The PDK used here is ASAP7 with modified .lib files: the timing, capacitance and power values were changed, while the .lef, .gds and wire RC files are unchanged. All results below are for the modified .lib, and differ from what the original PDK gives.

File: src/rtl/aoc_char_feeder.sv
// Byte-stream front end: FWFT FIFO with CR strip, guaranteed trailing LF and end-of-stream flag.
// Build option: define AOC_CHAR_FEEDER_CR_STRIP_EN to discard 8'h0D on input.
module aoc_char_feeder #(
  parameter int DEPTH = 16
) (
  input  logic        clk,
  input  logic        rst,
  input  logic        in_valid,
  input  logic [7:0]  in_char,
  input  logic        in_last,
  output logic        in_ready,
  output logic        out_valid,
  output logic [7:0]  out_char,
  input  logic        out_ready,
  output logic        done,
  output logic [31:0] byte_count
);

  localparam int AW = $clog2(DEPTH);
  localparam logic [AW:0] FULL_CNT = (AW+1)'(DEPTH);

  // IDLE: post-reset hold-off, RUN: accept, APPEND: add final LF, DRAIN: empty FIFO, DONE: terminal
  typedef enum logic [2:0] {
    ST_IDLE,
    ST_RUN,
    ST_APPEND,
    ST_DRAIN,
    ST_DONE
  } state_t;

  state_t            state_q, state_d;
  logic [7:0]        mem_q [DEPTH];
  logic [AW-1:0]     wr_ptr_q, wr_ptr_d;
  logic [AW-1:0]     rd_ptr_q, rd_ptr_d;
  logic [AW:0]       count_q, count_d;
  logic              line_open_q, line_open_d;
  logic [31:0]       byte_count_q, byte_count_d;

  logic              full, empty, accept, pop, cr_drop, wr_en, drained_next;
  logic [7:0]        wr_data;

  assign full       = (count_q == FULL_CNT);
  assign empty      = (count_q == '0);
  assign in_ready   = (state_q == ST_RUN) && !full;
  assign accept     = in_valid && in_ready;
  assign out_valid  = !empty;
  assign out_char   = out_valid ? mem_q[rd_ptr_q] : 8'h00;
  assign pop        = out_valid && out_ready;
  assign done       = (state_q == ST_DONE);
  assign byte_count = byte_count_q;

  // Occupancy after this edge is zero: nothing stored, or the only entry is leaving now.
  assign drained_next = empty || ((count_q == (AW+1)'(1)) && pop);

`ifdef AOC_CHAR_FEEDER_CR_STRIP_EN
  assign cr_drop = (in_char == 8'h0D);
`else
  assign cr_drop = 1'b0;
`endif

  always_comb begin
    state_d     = state_q;
    line_open_d = line_open_q;
    wr_en       = 1'b0;
    wr_data     = in_char;
    case (state_q)
      ST_IDLE: state_d = ST_RUN;
      ST_RUN: begin
        if (accept) begin
          wr_en = !cr_drop;
          if (!cr_drop) line_open_d = (in_char != 8'h0A);
          if (in_last) state_d = line_open_d ? ST_APPEND : ST_DRAIN;
        end
      end
      ST_APPEND: begin
        wr_data = 8'h0A;
        if (!full) begin
          wr_en       = 1'b1;
          line_open_d = 1'b0;
          state_d     = ST_DRAIN;
        end
      end
      ST_DRAIN: begin
        if (drained_next) state_d = ST_DONE;
      end
      ST_DONE: state_d = ST_DONE;
      default: state_d = ST_IDLE;
    endcase
  end

  always_comb begin
    wr_ptr_d     = wr_ptr_q;
    rd_ptr_d     = rd_ptr_q;
    count_d      = count_q;
    byte_count_d = byte_count_q;
    if (wr_en) wr_ptr_d = wr_ptr_q + 1'b1;
    if (pop) begin
      rd_ptr_d = rd_ptr_q + 1'b1;
      if (byte_count_q != 32'hFFFF_FFFF) byte_count_d = byte_count_q + 32'd1;
    end
    case ({wr_en, pop})
      2'b10:   count_d = count_q + 1'b1;
      2'b01:   count_d = count_q - 1'b1;
      default: count_d = count_q;
    endcase
  end

  always_ff @(posedge clk or posedge rst) begin
    if (rst) begin
      state_q      <= ST_IDLE;
      wr_ptr_q     <= '0;
      rd_ptr_q     <= '0;
      count_q      <= '0;
      line_open_q  <= 1'b0;
      byte_count_q <= '0;
    end else begin
      state_q      <= state_d;
      wr_ptr_q     <= wr_ptr_d;
      rd_ptr_q     <= rd_ptr_d;
      count_q      <= count_d;
      line_open_q  <= line_open_d;
      byte_count_q <= byte_count_d;
    end
  end

  // Storage needs no reset: out_char is masked while the FIFO is empty.
  always_ff @(posedge clk) begin
    if (wr_en) mem_q[wr_ptr_q] <= wr_data;
  end

endmodule

File: config.mk
export PLATFORM = asap7
export DESIGN_NAME = aoc_char_feeder
export DESIGN_NICKNAME = d
export VERILOG_FILES = /design/src/rtl/aoc_char_feeder.sv
export SDC_FILE = /design/constraint.sdc
export NUM_CORES = 1
export LEC_CHECK = 0
export BUFFER_PORTS_ARGS = -buffer_cell BUFx4_ASAP7_75t_R
export CAP_MARGIN = 20
export CORE_MARGIN = 2
export CORE_UTILIZATION = 38
export CORNER = WC
export CTS_CLUSTER_SIZE = 10
export DETAILED_ROUTE_END_ITERATION = 12
export PLACE_DENSITY_LB_ADDON = 0.2
export REMOVE_ABC_BUFFERS = 1
export SYNTH_ARGS = -nofsm -noshare
export SYNTH_HDL_FRONTEND = slang
export SYNTH_SLANG_ARGS = --single-unit
export WC_NLDM_LIB_FILES = /design/modified/asap7sc7p5t_AO_RVT_SS_nldm_211120.lib /design/modified/asap7sc7p5t_INVBUF_RVT_SS_nldm_220122.lib /design/modified/asap7sc7p5t_OA_RVT_SS_nldm_211120.lib /design/modified/asap7sc7p5t_SIMPLE_RVT_SS_nldm_211120.lib /design/modified/asap7sc7p5t_SEQ_RVT_SS_nldm_220123.lib
File: constraint.sdc
# times in ps, capacitances in fF
create_clock -name clk -period 811 [get_ports clk]
set_input_delay 81.1 -clock clk [delete_from_list [all_inputs] [get_ports clk]]
set_output_delay 81.1 -clock clk [all_outputs]
set_load 0.5 [all_outputs]
File: asap7_excerpts/config.mk
# Excerpt of asap7/config.mk
# The design's config.mk overrides what is set with ?=.
export DONT_USE_CELLS          = *x1p*_ASAP7* *xp*_ASAP7*
export DONT_USE_CELLS          += SDF* ICG*
export PLACE_DENSITY ?= 0.60
export MIN_ROUTING_LAYER       ?= M2
export MIN_CLK_ROUTING_LAYER   ?= M4
export MAX_ROUTING_LAYER       ?= M7
File: asap7_excerpts/tech.lef
# Excerpt of asap7/lef/asap7_tech_1x_201209.lef
LAYER M2
  TYPE ROUTING ;
  DIRECTION HORIZONTAL ;
  WIDTH 0.018 ;
  PITCH 0.045 0.036 ;
END M2
LAYER M3
  TYPE ROUTING ;
  DIRECTION VERTICAL ;
  PITCH 0.036 ;
  WIDTH 0.018 ;
END M3
LAYER M4
  TYPE ROUTING ;
  DIRECTION HORIZONTAL ;
  PITCH 0.048 ;
  WIDTH 0.024 ;
END M4
LAYER M5
  TYPE ROUTING ;
  DIRECTION VERTICAL ;
  PITCH 0.048 ;
  WIDTH 0.024 ;
END M5
LAYER M6
  TYPE ROUTING ;
  DIRECTION HORIZONTAL ;
  PITCH 0.064 ;
  WIDTH 0.032 ;
END M6
LAYER M7
  TYPE ROUTING ;
  DIRECTION VERTICAL ;
  PITCH 0.064 ;
  WIDTH 0.032 ;
  TYPE ROUTING ;
  DIRECTION VERTICAL ;
END M7
# Excerpt of asap7/lef/asap7sc7p5t_28_R_1x_220121a.lef
SITE asap7sc7p5t
  CLASS CORE ;
  SIZE 0.054 BY 0.270 ;
END asap7sc7p5t
File: asap7_excerpts/setRC.tcl
# Excerpt of asap7/setRC.tcl
# Resistance in kohm and capacitance in fF, per um of wire. Final timing uses extracted values instead.
set_layer_rc -layer M2 -resistance 4.62311E-02 -capacitance 1.84542E-01
set_layer_rc -layer M3 -resistance 3.63251E-02 -capacitance 1.53955E-01
set_layer_rc -layer M4 -resistance 2.03083E-02 -capacitance 1.89434E-01
set_layer_rc -layer M5 -resistance 1.93005E-02 -capacitance 1.71593E-01
set_layer_rc -layer M6 -resistance 1.18619E-02 -capacitance 1.76146E-01
set_layer_rc -layer M7 -resistance 1.25311E-02 -capacitance 1.47030E-01
set_wire_rc -signal -resistance 3.23151E-02 -capacitance 1.73323E-01
set_wire_rc -clock -resistance 5.13971E-02 -capacitance 1.44549E-01
File: asap7_excerpts/modified/cells.lib
/* Modified .lib (not the original ASAP7 values) */
/* An excerpt, not the whole library; the values are the modified ones that the flow read. It holds,
   for a selection of cell families, the type with the most total area after synthesis (run 1). It
   also covers part of the worst setup path after synthesis (run 1). Some of that path's arcs have
   their delay table, with only the index points near the path's slews and loads. Of an arc's
   conditions, only those that set its delay on the path are kept. Further tables are examples, with
   their first few index points only. Units and nominal conditions, the same in each file, are given
   once. Everything else is left out. */
/* /design/modified/asap7sc7p5t_AO_RVT_SS_nldm_211120.lib (modified) */
library (asap7sc7p5t_AO_RVT_SS_nldm_211120) {
  delay_model : table_lookup;
  capacitive_load_unit (1,ff);
  leakage_power_unit : "1pW";
  time_unit : "1ps";
  voltage_unit : "1V";
  nom_voltage : 0.63;
  lu_table_template (delay_template_7x7_x1) {
    variable_1 : input_net_transition;
    variable_2 : total_output_net_capacitance;
  }
  power_lut_template (power_template_7x7_x1) {
    variable_1 : input_transition_time;
    variable_2 : total_output_net_capacitance;
  }
  cell (AO21x1_ASAP7_75t_R) {
    area : 0.08748;
    pin (Y) {
      direction : output;
      function : "(A1 * A2) + (B)";
      timing () {
        related_pin : "B";
        timing_sense : positive_unate;
        timing_type : combinational;
        when : "(!A1 * A2)";
        cell_fall (delay_template_7x7_x1) {
          index_1 ("20, 40");
          index_2 ("1.44, 2.88, 5.76");
          values ( \
            "37.1618, 44.6195, 58.2438", \
            "41.5883, 49.0699, 62.7075" \
          );
        }
      }
    }
    pin (A1) {
      direction : input;
      capacitance : 0.39617;
    }
    pin (A2) {
      direction : input;
      capacitance : 0.406754;
    }
    pin (B) {
      direction : input;
      capacitance : 0.407439;
    }
  }
  cell (AOI21x1_ASAP7_75t_R) {
    area : 0.11664;
    leakage_power () {
      value : 2749.33;
    }
    pin (Y) {
      direction : output;
      function : "(!A1 * !B) + (!A2 * !B)";
      internal_power () {
        related_pin : "B";
        when : "(!A1 * !A2)";
        rise_power (power_template_7x7_x1) {
          index_1 ("5, 10, 20");
          index_2 ("0.36, 0.72");
          values ( \
            "0.250815, 0.253886", \
            "0.246493, 0.248121", \
            "0.241504, 0.243107" \
          );
        }
      }
    }
    pin (A1) {
      direction : input;
      capacitance : 0.792677;
    }
    pin (A2) {
      direction : input;
      capacitance : 0.681721;
    }
    pin (B) {
      direction : input;
      capacitance : 0.821089;
    }
  }
}
/* /design/modified/asap7sc7p5t_INVBUF_RVT_SS_nldm_220122.lib (modified) */
library (asap7sc7p5t_INVBUF_RVT_SS_nldm_211120) {
  lu_table_template (delay_template_7x7_x1) {
    variable_1 : input_net_transition;
    variable_2 : total_output_net_capacitance;
  }
  cell (BUFx2_ASAP7_75t_R) {
    area : 0.0729;
    leakage_power () {
      value : 2640.26;
    }
    pin (Y) {
      direction : output;
      function : "A";
    }
    pin (A) {
      direction : input;
      capacitance : 0.430525;
    }
  }
  cell (BUFx3_ASAP7_75t_R) {
    area : 0.08748;
    pin (Y) {
      direction : output;
      function : "A";
      timing () {
        related_pin : "A";
        timing_sense : positive_unate;
        timing_type : combinational;
        cell_fall (delay_template_7x7_x1) {
          index_1 ("10, 20, 40, 80");
          index_2 ("2.88, 5.76");
          values ( \
            "31.6076, 37.5863", \
            "35.4849, 41.4782", \
            "42.8275, 48.8434", \
            "54.3998, 60.6792" \
          );
        }
      }
    }
    pin (A) {
      direction : input;
      capacitance : 0.499551;
    }
  }
  cell (INVx1_ASAP7_75t_R) {
    area : 0.04374;
    leakage_power () {
      value : 777.874;
    }
    pin (Y) {
      direction : output;
      function : "!A";
      timing () {
        related_pin : "A";
        timing_sense : negative_unate;
        timing_type : combinational;
        cell_rise (delay_template_7x7_x1) {
          index_1 ("5, 10, 20");
          index_2 ("0.72, 1.44, 2.88");
          values ( \
            "10.5322, 15.5007, 25.3114", \
            "12.4078, 17.4106, 27.2326", \
            "16.1226, 21.2305, 31.0745" \
          );
        }
      }
    }
    pin (A) {
      direction : input;
      capacitance : 0.596129;
    }
  }
}
/* /design/modified/asap7sc7p5t_OA_RVT_SS_nldm_211120.lib (modified) */
library (asap7sc7p5t_OA_RVT_SS_nldm_211120) {
  lu_table_template (delay_template_7x7_x1) {
    variable_1 : input_net_transition;
    variable_2 : total_output_net_capacitance;
  }
  cell (OA211x2_ASAP7_75t_R) {
    area : 0.11664;
    leakage_power () {
      value : 4669.02;
    }
    pin (Y) {
      direction : output;
      function : "(A1 * B * C) + (A2 * B * C)";
      timing () {
        related_pin : "A1";
        timing_sense : positive_unate;
        timing_type : combinational;
        cell_rise (delay_template_7x7_x1) {
          index_1 ("5, 10");
          index_2 ("1.44, 2.88, 5.76");
          values ( \
            "45.4007, 53.2301, 66.3359", \
            "47.0657, 54.8759, 67.9975" \
          );
        }
      }
    }
    pin (A1) {
      direction : input;
      capacitance : 0.493245;
    }
    pin (A2) {
      direction : input;
      capacitance : 0.524729;
    }
    pin (B) {
      direction : input;
      capacitance : 0.397787;
    }
    pin (C) {
      direction : input;
      capacitance : 0.40892;
    }
  }
}
/* /design/modified/asap7sc7p5t_SIMPLE_RVT_SS_nldm_211120.lib (modified) */
library (asap7sc7p5t_SIMPLE_RVT_SS_nldm_211120) {
  lu_table_template (delay_template_7x7_x1) {
    variable_1 : input_net_transition;
    variable_2 : total_output_net_capacitance;
  }
  power_lut_template (power_template_7x7_x1) {
    variable_1 : input_transition_time;
    variable_2 : total_output_net_capacitance;
  }
  cell (AND3x1_ASAP7_75t_R) {
    area : 0.08748;
    leakage_power () {
      value : 3166.38;
    }
    pin (Y) {
      direction : output;
      function : "(A * B * C)";
      timing () {
        related_pin : "A";
        timing_sense : positive_unate;
        timing_type : combinational;
        cell_rise (delay_template_7x7_x1) {
          index_1 ("5, 10");
          index_2 ("0.72, 1.44");
          values ( \
            "28.1558, 33.2778", \
            "29.2186, 34.3104" \
          );
        }
      }
      internal_power () {
        related_pin : "C";
        rise_power (power_template_7x7_x1) {
          index_1 ("5, 10");
          index_2 ("0.72, 1.44, 2.88");
          values ( \
            "0.0759247, 0.0787462, 0.0816472", \
            "0.0741128, 0.0768715, 0.0797696" \
          );
        }
      }
    }
    pin (A) {
      direction : input;
      capacitance : 0.598048;
    }
    pin (B) {
      direction : input;
      capacitance : 0.557135;
    }
    pin (C) {
      direction : input;
      capacitance : 0.556274;
    }
  }
  cell (NAND2x1_ASAP7_75t_R) {
    area : 0.08748;
    leakage_power () {
      value : 2223.38;
    }
    pin (Y) {
      direction : output;
      function : "(!A) + (!B)";
      timing () {
        related_pin : "A";
        timing_sense : negative_unate;
        timing_type : combinational;
        cell_rise (delay_template_7x7_x1) {
          index_1 ("5, 10");
          index_2 ("0.72, 1.44");
          values ( \
            "17.0587, 22.4678", \
            "18.9325, 24.388" \
          );
        }
      }
    }
    pin (A) {
      direction : input;
      capacitance : 0.675176;
    }
    pin (B) {
      direction : input;
      capacitance : 0.674844;
    }
  }
  cell (NOR2x1_ASAP7_75t_R) {
    area : 0.08748;
    leakage_power () {
      value : 2461.6;
    }
    pin (Y) {
      direction : output;
      function : "(!A * !B)";
      timing () {
        related_pin : "A";
        timing_sense : negative_unate;
        timing_type : combinational;
        cell_rise (delay_template_7x7_x1) {
          index_1 ("5, 10, 20");
          index_2 ("0.72, 1.44, 2.88");
          values ( \
            "20.7776, 27.7063, 41.4123", \
            "23.2094, 30.1895, 43.9519", \
            "27.4193, 34.4515, 48.2976" \
          );
        }
      }
    }
    pin (A) {
      direction : input;
      capacitance : 1.04363;
    }
    pin (B) {
      direction : input;
      capacitance : 1.06078;
    }
  }
  cell (OR3x1_ASAP7_75t_R) {
    area : 0.08748;
    leakage_power () {
      value : 1261.83;
    }
    pin (Y) {
      direction : output;
      function : "(A) + (B) + (C)";
    }
    pin (A) {
      direction : input;
      capacitance : 0.593113;
    }
    pin (B) {
      direction : input;
      capacitance : 0.551775;
    }
    pin (C) {
      direction : input;
      capacitance : 0.552338;
    }
  }
  cell (OR5x1_ASAP7_75t_R) {
    area : 0.11664;
    pin (Y) {
      direction : output;
      function : "(A) + (B) + (C) + (D) + (E)";
      timing () {
        related_pin : "B";
        timing_sense : positive_unate;
        timing_type : combinational;
        cell_fall (delay_template_7x7_x1) {
          index_1 ("80, 160");
          index_2 ("1.44, 2.88");
          values ( \
            "97.5155, 110.422", \
            "110.775, 124.167" \
          );
        }
      }
    }
    pin (A) {
      direction : input;
      capacitance : 0.521703;
    }
    pin (B) {
      direction : input;
      capacitance : 0.469518;
    }
    pin (C) {
      direction : input;
      capacitance : 0.46785;
    }
    pin (D) {
      direction : input;
      capacitance : 0.469232;
    }
    pin (E) {
      direction : input;
      capacitance : 0.509404;
    }
  }
  cell (TIEHIx1_ASAP7_75t_R) {
    area : 0.04374;
    leakage_power () {
      value : 2.00877;
    }
    pin (H) {
      direction : output;
      function : "1";
    }
  }
  cell (XNOR2x2_ASAP7_75t_R) {
    area : 0.16038;
    leakage_power () {
      value : 4723.14;
    }
    pin (Y) {
      direction : output;
      function : "(A * B) + (!A * !B)";
      timing () {
        related_pin : "B";
        timing_sense : negative_unate;
        timing_type : combinational;
        when : "!A";
        cell_rise (delay_template_7x7_x1) {
          index_1 ("10, 20, 40");
          index_2 ("1.44, 2.88");
          values ( \
            "39.8748, 44.641", \
            "42.5706, 47.3294", \
            "47.6888, 52.4557" \
          );
        }
      }
    }
    pin (A) {
      direction : input;
      capacitance : 0.667621;
    }
    pin (B) {
      direction : input;
      capacitance : 0.635505;
    }
  }
}
/* /design/modified/asap7sc7p5t_SEQ_RVT_SS_nldm_220123.lib (modified) */
library (asap7sc7p5t_SEQ_RVT_SS_nldm_220123) {
  lu_table_template (delay_template_7x7) {
    variable_1 : input_net_transition;
    variable_2 : total_output_net_capacitance;
  }
  power_lut_template (passive_power_template_7x1) {
    variable_1 : input_transition_time;
  }
  cell (DFFASRHQNx1_ASAP7_75t_R) {
    area : 0.37908;
    pin (QN) {
      direction : output;
      function : "IQN";
      timing () {
        related_pin : "CLK";
        timing_sense : non_unate;
        timing_type : rising_edge;
        cell_fall (delay_template_7x7) {
          index_1 ("5, 10, 20");
          index_2 ("1.44, 2.88, 5.76");
          values ( \
            "137.239, 158.958, 190.399", \
            "140.074, 161.798, 193.218", \
            "145.701, 167.432, 198.866" \
          );
        }
      }
    }
    pin (CLK) {
      direction : input;
      capacitance : 0.451341;
    }
    pin (D) {
      direction : input;
      capacitance : 0.548923;
    }
    pin (RESETN) {
      direction : input;
      capacitance : 0.732186;
    }
    pin (SETN) {
      direction : input;
      capacitance : 1.06747;
    }
    ff (IQN,IQNN) {
      clear : "!SETN";
      clocked_on : "CLK";
      next_state : "!D";
      preset : "!RESETN";
    }
  }
  cell (DFFHQNx1_ASAP7_75t_R) {
    area : 0.2916;
    leakage_power () {
      value : 5414.97;
    }
    pin (QN) {
      direction : output;
      function : "IQN";
    }
    pin (CLK) {
      direction : input;
      capacitance : 0.464504;
      internal_power () {
        when : "(!D * !QN)";
        fall_power (passive_power_template_7x1) {
          index_1 ("5, 10");
          values ( \
            "0.392633, 0.390803" \
          );
        }
      }
    }
    pin (D) {
      direction : input;
      capacitance : 0.545715;
    }
    ff (IQN,IQNN) {
      clocked_on : "CLK";
      next_state : "!D";
    }
  }
}
The following results are with the modified .lib, not the original.
The excerpt's cells in the synthesized netlist (run 1)
{ "synth_cell_usage": {"columns": ["cell_type", "count", "area_um2"], "rows": [
  ["DFFHQNx1", 128, 37.325],
  ["DFFASRHQNx1", 48, 18.196],
  ["AOI21x1", 83, 9.681],
  ["AND3x1", 99, 8.661],
  ["BUFx2", 112, 8.165],
  ["OA211x2", 70, 8.165],
  ["NAND2x1", 90, 7.873],
  ["INVx1", 114, 4.986],
  ["AO21x1", 52, 4.549],
  ["XNOR2x2", 20, 3.208],
  ["OR3x1", 32, 2.799],
  ["BUFx3", 20, 1.750],
  ["NOR2x1", 14, 1.225],
  ["OR5x1", 7, 0.816],
  ["TIEHIx1", 1, 0.044],
  ["other types (17)", 148, 17.350],
  ["all cells", 1038, 134.792]
]} }

Slew, load and delay along the worst setup path after synthesis (run 1)
No wires, ideal clock.
{ "synth_launch": {"kind": "reg-to-reg", "launch_clock_arrival_ps": 0.0} }
{ "synth_path_arcs": {"columns": ["cell_type", "pins", "edge_in_out", "input_transition_ps", "load_cap_fF", "cell_delay_ps"], "rows": [
  ["DFFASRHQNx1", "CLK->QN", "rise->fall", 0.0, 3.80, 166.2],
  ["OR5x1", "B->Y", "fall->fall", 105.1, 2.25, 109.0],
  ["OR4x1", "C->Y", "fall->fall", 50.3, 1.09, 77.1],
  ["AO21x1", "B->Y", "fall->fall", 30.6, 2.02, 42.5],
  ["BUFx3", "A->Y", "fall->fall", 26.2, 5.59, 43.4],
  ["OR3x1", "B->Y", "fall->fall", 27.6, 1.52, 61.3],
  ["XNOR2x2", "B->Y", "fall->rise", 31.1, 0.55, 42.5]
]} }
{ "synth_capture": {"arrival_time_ps": 542.0, "required_ps": 759.1, "setup_slack_ps": 217.2} }

The following results are with the modified .lib, not the original.
==> flow_metrics.tcl, run 1 <==
set metrics [dict create \
    path_cells "BUFx6f > BUFx6f > NAND2x1 > OA211x2 > OA33x2 > AND3x1 > BUFx4" \
    track_usage 0.07059 \
    cts_setup_buffers 0 \
    fmax_ghz 1.307 \
    fin_skew_ps 8.805 \
    die_w_um 22.83 \
    worstSetupPathType "flop to output port" \
    clock-sinks 176 \
    drc 0 \
    vias 9238 \
    worst_slew_pin_slew_ps 245.3 \
    avgSynthCellArea_um2 0.1299 \
    final_net_count 1060 \
    fin_util 0.4132 \
    start_util 0.3861 \
    ant_nets 0 \
    ctsResizeCount 0 \
    setup_ws_ps 45.91 \
    holdBufCountCts 0 \
    dpl_worst_slack_ps 137.7 \
    crit_fanout 30 \
    finalHoldViolCount 0 \
    grt-ovfl-total 0 \
    gp_congestion 0.5632 \
    synth_cell_type_count 32 \
    status "complete, no violations" \
    die_area_um2 521.3 \
    io_buffers 55 \
    crit_top_cell "BUFx6f" \
    worst_ir_drop_vdd_uv 1919 \
    dp_hpwl_um 2012 \
    clockBufferDepth 2 \
    tritoncts "done" \
    design.core.area_um2 349.1 \
    synth_seq_area_share 0.4119 \
    area_delta_synth_final_pct 7.020 \
    first_iter_violations 323 \
    clock_latency_ps 131 \
    slowest_delay_ps 170 \
    syn-cell-area_um2 134.8 \
    slowest_stage "DFFASRHQNx1" \
    drtPass1Iterations 4 \
    path_buf_inv 3 \
    hold_class "primary input to flop" \
    cp-end-kind "output port" \
    ys_warn_count 1 \
    ys_seq_elements 176 \
    synthCells 1038 \
    max_cap_viol_count 0 \
    grt_pass1_vias 8011 \
    drive_above_1_share 0.2283 \
    die-height_um 22.83 \
    fp-row-count 69 \
    routedWlPerCell_um 2.604 \
    slew_headroom 0.2334 \
    min_period_ps 765.1 \
    p_per_area_mw_per_mm2 6478 \
    diodes 0 \
    arrival_ps 684 \
    grt_pass1_wl_um 4656 \
    cts_max_level 4 \
    grt_max_degree 49 \
    clk_pin_slew_worst_paths_ps 30 \
    slew_viol_final 0 \
    ios 56 \
    vias_per_cell 7.711 \
    startpoint_type "flop" \
    clockRootBuffer "BUFx4" \
    path_delay_family "flip-flops" \
    cts_buffers 17 \
    setup_violations 0 \
    rsz0062_at_grt "false" \
    p_leak_nw 2524 \
    finalCritPeriodShare 0.9434 \
    cp.required_ps 730 \
    drt-total-wl_um 3120 \
]
==> worst reg2reg max path: stages, from the launching register on <==
cell and delay, ps:
DFFASRHQNx1 189, OR5x1 117, OR4x1 83, AO21x1 104, OR5x1 105, XNOR2x2 43
==> kinds of logic after synthesis <==
kind of cell / after synthesis / share of synthesized area
simple gates: 341 / 0.2336
buf+inv: 248 / 0.1127
compound gates: 235 / 0.1959
flops: 176 / 0.4119
xor+xnor: 37 / 0.04554
other cells: 1 / 0.0003245
==> per-stage QoR <==
stage               cell area, um^2  hold slack, ps  total power, mW  TNS [ps]  std cells
floorplan                     126.6           97.60           0.6780     -5663        951
detailed placement            138.5           107.2           0.7815         0       1166
global placement              138.5           106.3           0.7803         0       1166
finish                        144.3           11.13           0.9345         0       1198
global route                  144.3           2.008           0.9715         0       1198
CTS                           144.3           8.293           0.9375         0       1198
==> cells in the final DEF (no fill, tap or decap), types with 2 or more instances in the layout <==
cell         Yosys  routed
BUFx10           0      17
XOR2x2           3       3
BUFx3           20      18
OAI21x1          6       6
NAND2x1         90      90
INVx6            0       2
AO21x1          52      52
INVx1          114     113
BUFx4            0      57
NOR3x1           3       3
OA21x2           4       4
OR3x1           32      32
XNOR2x1         14      14
AND2x2          11      11
AND5x1           4       4
TIEHIx1          1      48
NOR2x1          14      14
INVx5            0       2
OA33x2          16      16
BUFx6f           2       5
OR2x2            8       8
DFFASRHQNx1     48      48
AND3x1          99      99
DFFHQNx1       128     128
INVx3            0       2
AND4x1          51      51
OR4x1           21      21
AOI21x1         83      83
OR5x1            7       7
BUFx24           0       2
INVx2            0       3
XNOR2x2         20      20
OA211x2         70      70
==> metal layers <==
metal | vias up | track usage | wire (um) | share of wire
M5 | 0 | 0.01268 | 38 | 0.012
M2 | 5177 | 0.1715 | 1300 | 0.42
M6 | 0 | 0 | 0 | 0
M1 | 3496 | - | - | -
M3 | 519 | 0.1331 | 1454 | 0.47
M4 | 46 | 0.02673 | 327 | 0.10
M7 | - | 0 | 0 | 0
==> report_power, final <==
part           switching (mW)  leakage [nW]  internal [mW]
combinational           0.226          1470          0.196
sequential             0.0546           898          0.296
clock                  0.0821           153         0.0766
total                   0.363          2520          0.569
==> path summary, 6_finish.rpt <==
path / from / to / slack (ps) / cells after the start
min reg2reg: mem_q[13][2] / mem_q[13][2] / 106 / 1
max in group asynchronous: rst / byte_count[12] / 716 / 3
max reg2reg: byte_count[1] / byte_count[12] / 124 / 5
min: in_char[2] / mem_q[10][2] / 11 / 3
max: rd_ptr_q[1] / out_char[6] / 46 / 7
min in group asynchronous: rst / byte_count[20] / 15 / 3
==> cell usage after synthesis <==
cell type,n,area [um^2]
BUFx2,112,8.165
AOI21x1,83,9.681
DFFHQNx1,128,37.32
AO21x1,52,4.549
TIEHIx1,1,0.04374
XNOR2x1,14,2.449
OA21x2,4,0.4082
OR2x2,8,0.6998
AOI211x1,1,0.1750
XNOR2x2,20,3.208
AO22x1,1,0.1312
OA211x2,70,8.165
AND3x1,99,8.661
NOR3x1,3,0.4811
AND5x1,4,0.4666
DFFASRHQNx1,48,18.20
OR5x1,7,0.8165
AO32x1,1,0.1166
NAND3x1,1,0.1604
OR4x1,21,2.143
AND2x2,11,0.9623
BUFx6f,2,0.2916
AND4x1,51,5.205
NAND2x1,90,7.873
XOR2x2,3,0.4811
OAI21x1,6,0.6998
OR3x1,32,2.799
NOR2x1,14,1.225
BUFx3,20,1.750
INVx1,114,4.986
OA33x2,16,2.333
AO221x1,1,0.1458
==> state kept, by name, indices dropped and copies added (netlist names) <==
register,cells
state_q,3
mem_q,128
byte_count,32
count_q,5
wr_ptr_q,4
rd_ptr_q,4
==> cell type report <==
type	count	area, um^2
Fill cell	1719	204.8
Tap cell	138	4.024
Sequential cell	176	55.52
Timing Repair Buffer	77	7.771
Clock inverter	10	1.108
Tie cell	48	2.100
Multi-Input combinational cell	613	64.04
Clock buffer	22	4.695
Inverter	114	5.001
Power figures use the tool's default switching activity.
==> inputs of run 2 (changes only) <==
--- a/config.mk
+++ b/config.mk
@@ -5,6 +5,7 @@
 export SDC_FILE = /design/constraint.sdc
 export NUM_CORES = 1
 export LEC_CHECK = 0
+export ABC_AREA = 1
 export BUFFER_PORTS_ARGS = -buffer_cell BUFx4_ASAP7_75t_R
 export CAP_MARGIN = 20
 export CORE_MARGIN = 2
==> constraint.sdc (replaced) <==
# times in ps, capacitances in fF
create_clock -name clk -period 745 [get_ports clk]
set_input_delay 74.5 -clock clk [delete_from_list [all_inputs] [get_ports clk]]
set_output_delay 74.5 -clock clk [all_outputs]
set_load 0.5 [all_outputs]
The following results are with the modified .lib, not the original.
==> flow_metrics.tcl, run 2 <==
set metrics [dict create \
    avgSynthCellArea_um2 0.1276 \
    seq_area_um2 55.52 \
    cp-startpoint "rd_ptr_q[0]" \
    die_area_um2 561.7 \
    arrival_ps 645 \
    p_per_area_mw_per_mm2 7628 \
    clk_pin_slew_worst_paths_ps 30 \
    final_net_count 1263 \
    slowest_delay_ps 132 \
    worst-r2r-setup-slack_ps 88 \
    synth_cell_type_count 30 \
    fmax_ghz 1.391 \
    grt-ovfl-total 0 \
    cts_max_level 4 \
    die-height_um 23.70 \
    fin_skew_ps 9.168 \
    setup_ws_ps 26.00 \
    clockBufferDepth 2 \
    synth_area_leaders "DFFHQNx1 25%, AOI21x1 24%, DFFASRHQNx1 12%" \
    path_delay_family "buffers and inverters" \
    ys_seq_elements 176 \
    fp-row-count 72 \
    first_iter_violations 129 \
    syn-cell-area_um2 147.5 \
    r2r-start "state_q[0]" \
    synthCells 1156 \
    cts_buffers 17 \
    reg2regPathDepth 7 \
    track_usage 0.06884 \
    finalHoldViolCount 0 \
    synth_seq_area_share 0.3764 \
    status "complete, no violations" \
    hold_start "in_valid" \
    crit_top_cell "AOI21x1" \
    largest_register_ffs 128 \
    worst_slew_pin_slew_ps 251.5 \
    grt_max_degree 47 \
    gp_congestion 0.5563 \
    tritoncts "done" \
    min_period_ps 719.0 \
    synth_ff_type "DFFHQNx1" \
    routedWlPerCell_um 2.250 \
    design.core.area_um2 381.1 \
    worst_ir_drop_vdd_uv 2583 \
    p_leak_nw 2859 \
    setup_violations 0 \
    hold_class "primary input to flop" \
    slew_viol_final 0 \
    async_flop_share 0.2727 \
    max_cap_viol_count 0 \
    drc 0 \
    hold_depth 3 \
    hold_path_end "wr_ptr_q[0]" \
    rsz0062_at_grt "false" \
    synth_most_common_cell "AOI21x1" \
    startpoint_type "flop" \
    cp.required_ps 671 \
    drive_above_1_share 0.2488 \
    ys_warn_count 1 \
    fin_util 0.4312 \
    clockRootBuffer "BUFx4" \
    finalCritPeriodShare 0.9651 \
    top_register "mem_q" \
    clock_latency_ps 132 \
    ios 56 \
    synth.top_cell.area_share 0.2531 \
    r2r_end "mem_q[14][4]" \
    path_buf_inv 4 \
    setup_tns_ps 0 \
    grt_pass1_vias 8845 \
    area_delta_synth_final_pct 11.40 \
    yosys.area.top_type "DFFHQNx1" \
    diodes 0 \
    start_util 0.3871 \
    drtPass1Iterations 3 \
    grt_pass1_wl_um 4927 \
    dpl_worst_slack_ps 97.23 \
    num-fill-cells 1908 \
    vias 9814 \
    multi_input_area_um2 77.73 \
    slowest_stage "DFFASRHQNx1" \
    worstSetupPathType "flop to output port" \
    ant_nets 0 \
    layout_common_cells "301 x AOI21x1, 198 x INVx1, 128 x DFFHQNx1, 93 x AND2x2, 76 x NAND2x1" \
    total_power_mw 1.253 \
    slew_headroom 0.2139 \
    final_common_cell "AOI21x1" \
    vias_per_cell 6.980 \
    dp_hpwl_um 2214 \
    ys_top_cells_by_count "301 x AOI21x1, 202 x INVx1, 128 x DFFHQNx1" \
    clock-sinks 176 \
    io_buffers 55 \
    die_w_um 23.70 \
    drt-total-wl_um 3164 \
    path_cells "BUFx3 > INVx4 > BUFx12f > OA21x2 > AO22x1 > AOI21x1 > OAI21x1 > AOI21x1 > BUFx4" \
    crit_fanout 46 \
    cp-end-kind "output port" \
]
[run 2: changes by cell type in the layout (fill, tap and decap cells not counted), sizes merged, moves of 21 or more]
cell	previous run	this run
OR4	21	0
XNOR2	34	0
OAI21	6	35
AOI21	83	301
OA21	4	49
XOR2	3	36
AND2	11	94
INV	123	211
OA211	70	0
AND4	51	13
AND3	99	26
OR3	32	1
[run 2: final cells by class]
type / count / share of cell area
timing repair buffer: 94 / 0.05741
sequential: 176 / 0.3379
clock buffer: 18 / 0.02316
clock inverter: 13 / 0.01509
timing repair inverter: 1 / 0.0002662
inverter: 202 / 0.05475
multi-input combinational: 710 / 0.4731
tie: 48 / 0.01278
tap: 144 / 0.02556
[run 2: metrics by stage]
| step | hold WS (ps) | instances | area (um^2) |
|---|---|---|---|
| 2_1_floorplan | 102.7 | 1136 | 144.2 |
| 3_3_place_gp | 96.31 | 1365 | 157.1 |
| 3_5_place_dp | 96.56 | 1365 | 157.1 |
| 4_1_cts | 3.464 | 1402 | 163.9 |
| 5_1_grt | 10.57 | 1406 | 164.3 |
| 6_report | 19.70 | 1406 | 164.3 |
[run 2: worst reg2reg max path, stage by stage (launching register included)]
cell	delay (ps)
DFFASRHQNx1	180
NAND3x1	107
AOI21x1	39
AOI21x1	77
NOR2x2	113
BUFx3	81
AOI21x1	25
AOI21x1	18
[run 2: repair_timing]
| action | 4_1_cts | 5_1_grt |
|---|---|---|
| hold buffers | 5 | 1 |
| setup buffers | 1 | 2 |
| setup endpoints to repair | 8 | 8 |
| pin swaps | 0 | 0 |
| cloned | 0 | 1 |
| hold endpoints to repair | 15 | 1 |
| gates resized for setup | 2 | 5 |
[run 2: report_power, final]
part | total (mW) | switching, mW | internal (mW)
logic | 0.691 | 0.393 | 0.297
registers | 0.393 | 0.0481 | 0.344
clock network | 0.169 | 0.0958 | 0.0732
total | 1.25 | 0.537 | 0.714
[run 2: worst max-delay path by stage]
stage | to | slack, ps | cells past startpoint
5_1_grt | out_char[1] | 10 | 9
4_1_cts | out_char[1] | 4 | 9
2_1_floorplan | out_char[1] | -449 | 6
3_3_place_gp | mem_q[2][6] | 110 | 6
3_5_place_dp | mem_q[10][3] | 97 | 7
6_report | out_char[1] | 26 | 9
[run 2: logic make-up after synthesis]
group	synth area share
other	0.0002966
XOR/XNOR	0.03915
AO/OA/AOI/OAI	0.3421
flip-flops	0.3764
buffers and inverters	0.09628
AND/OR/NAND/NOR	0.1457
[run 2: metal layers]
layer | share of wire | wire length [um] | GRT usage
M7 | 0 | 0 | 0
M6 | 0 | 0 | 0
M5 | 0.013 | 40 | 0.01061
M4 | 0.071 | 225 | 0.02390
M3 | 0.47 | 1492 | 0.1322
M2 | 0.44 | 1405 | 0.1683
==> inputs of run 3 (changes only) <==
--- a/config.mk
+++ b/config.mk
@@ -9,12 +9,14 @@
 export BUFFER_PORTS_ARGS = -buffer_cell BUFx4_ASAP7_75t_R
 export CAP_MARGIN = 20
 export CORE_MARGIN = 2
-export CORE_UTILIZATION = 38
+export CORE_UTILIZATION = 62
 export CORNER = WC
 export CTS_CLUSTER_SIZE = 10
 export DETAILED_ROUTE_END_ITERATION = 12
 export PLACE_DENSITY_LB_ADDON = 0.2
+export RECOVER_POWER = 100
 export REMOVE_ABC_BUFFERS = 1
+export SLEW_MARGIN = 20
 export SYNTH_ARGS = -nofsm -noshare
 export SYNTH_HDL_FRONTEND = slang
 export SYNTH_SLANG_ARGS = --single-unit
The following results are with the modified .lib, not the original.
==> flow_metrics.tcl, run 3 (synthesis gave the netlist of run 2 again) <==
set metrics [dict create \
    die-height_um 19.42 \
    dp.cells 1334 \
    crit_top_cell "OAI21x1" \
    die_area_um2 377.3 \
    min_period_ps 719.4 \
    grt_pass1_vias 9067 \
    clock_latency_ps 130 \
    gp_congestion 0.5620 \
    final_common_cell "AOI21x1" \
    setup_ws_ps 25.65 \
    wl_m2_um 1030 \
    rsz0062_at_grt "false" \
    finalCritPeriodShare 0.9656 \
    cts_buffers 17 \
    crit_fanout 30 \
    startpoint_type "flop" \
    drt-total-wl_um 2881 \
    clk_pin_slew_worst_paths_ps 29 \
    dp_hpwl_um 2013 \
    arrival_ps 645 \
    postPlaceCellArea_um2 156.0 \
    routedWlPerCell_um 2.100 \
    slowest_stage "DFFASRHQNx1" \
    setup_violations 0 \
    stdcell_count 1372 \
    dpl_worst_slack_ps 122.3 \
    layout_common_cells "301 x AOI21x1, 199 x INVx1, 128 x DFFHQNx1, 93 x AND2x2, 77 x NAND2x1" \
    track_usage 0.09198 \
    design_area_um2 163.0 \
    slowest_delay_ps 179 \
    grt_pass1_wl_um 4594 \
    use_m4 0.02651 \
    status "complete, no violations" \
    grt_util_m3 0.1933 \
    area_delta_synth_final_pct 10.53 \
    diodes 0 \
    slew_headroom 0.2422 \
    fin_skew_ps 10.16 \
    ios 56 \
    cp.required_ps 671 \
    path_delay_family "flip-flops" \
    hold_class "primary input to flop" \
    path_buf_inv 3 \
    tritoncts "done" \
    wl_m4_um 304 \
    fmax_ghz 1.390 \
    largest_register_ffs 128 \
    grt-ovfl-total 0 \
    drtPass1Iterations 4 \
    use_m2 0.2083 \
    first_iter_violations 270 \
    fin_util 0.7030 \
    whs_ps 10.79 \
    setup_tns_ps 0 \
    wl_m3_um 1495 \
    worst_slew_pin_slew_ps 242.5 \
    p_per_area_mw_per_mm2 7736 \
    drive_above_1_share 0.2444 \
    vias_per_cell 7.324 \
    cts_setup_buffers 0 \
    finalHoldViolCount 0 \
    fp-row-count 56 \
    worst_ir_drop_vdd_uv 3400 \
    worstSetupPathType "flop to output port" \
    clockRootBuffer "BUFx4" \
    top_register "mem_q" \
    final_net_count 1260 \
    vias 10050 \
    io_buffers 55 \
    slew_viol_final 0 \
    busiest_layer "M2" \
    ant_nets 0 \
    cts_max_level 4 \
    die_w_um 19.42 \
    clock-sinks 176 \
    clockBufferDepth 2 \
    start_util 0.6361 \
    design.core.area_um2 231.9 \
    grt_max_degree 60 \
    total_power_mw 1.261 \
    p_leak_nw 2858 \
    drc 0 \
    cp-end-kind "output port" \
    num-fill-cells 1248 \
    max_cap_viol_count 0 \
    path_cells "INVx3 > BUFx12f > OA21x2 > OAI21x1 > NAND2x1 > OAI21x1 > AOI21x1 > BUFx4" \
]
[run 3: changes by cell type in the layout (fill, tap and decap cells not counted), sizes merged]
cell and delta:
CKINVDC -2
[run 3: area by class of cell]
class	count	area [um^2]	share of cell area
clock inverter	11	1.706	0.01046
multi-input combinational	710	77.55	0.4757
timing repair inverter	1	0.04374	0.0002683
clock buffer	21	5.118	0.03139
tap	112	3.266	0.02003
tie	48	2.100	0.01288
inverter	202	8.938	0.05483
sequential	176	55.52	0.3406
timing repair buffer	91	8.777	0.05384
[run 3: path summary, 6_finish.rpt]
path | end | from | slack [ps] | cells past startpoint
max | out_char[6] | rd_ptr_q[1] | 26 | 8
min | rd_ptr_q[1] | out_ready | 11 | 3
max reg2reg | mem_q[14][1] | state_q[0] | 77 | 7
min reg2reg | byte_count[1] | byte_count[1] | 119 | 1
max in group asynchronous | wr_ptr_q[2] | rst | 432 | 7
min in group asynchronous | byte_count[7] | rst | 28 | 5
[run 3: routing by layer]
metal	vias up	part of all wire
M3	551	0.52
M5	2	0.017
M1	3876	-
M7	-	0.00035
M4	57	0.11
M2	5560	0.36
M6	2	0
[run 3: timing repair]
item                                   CTS  global route
setup endpoints to repair                0             8
hold buffers                             0             3
resized for setup                        0             4
endpoints found under the hold margin    0            10
[run 3: tightest hold or removal path: cells and delay by family]
kind / cells / cell delay, ps
buffers and inverters: 1 / 40
xor gates and xnor gates: 1 / 37
and+or+nand+nor: 1 / 29
[run 3: power by group]
part / switching [mW] / leakage, nW / internal, mW / total, mW
clock: 0.0902 / 172 / 0.0938 / 0.184
combinational: 0.386 / 1810 / 0.292 / 0.680
sequential: 0.0519 / 879 / 0.344 / 0.397
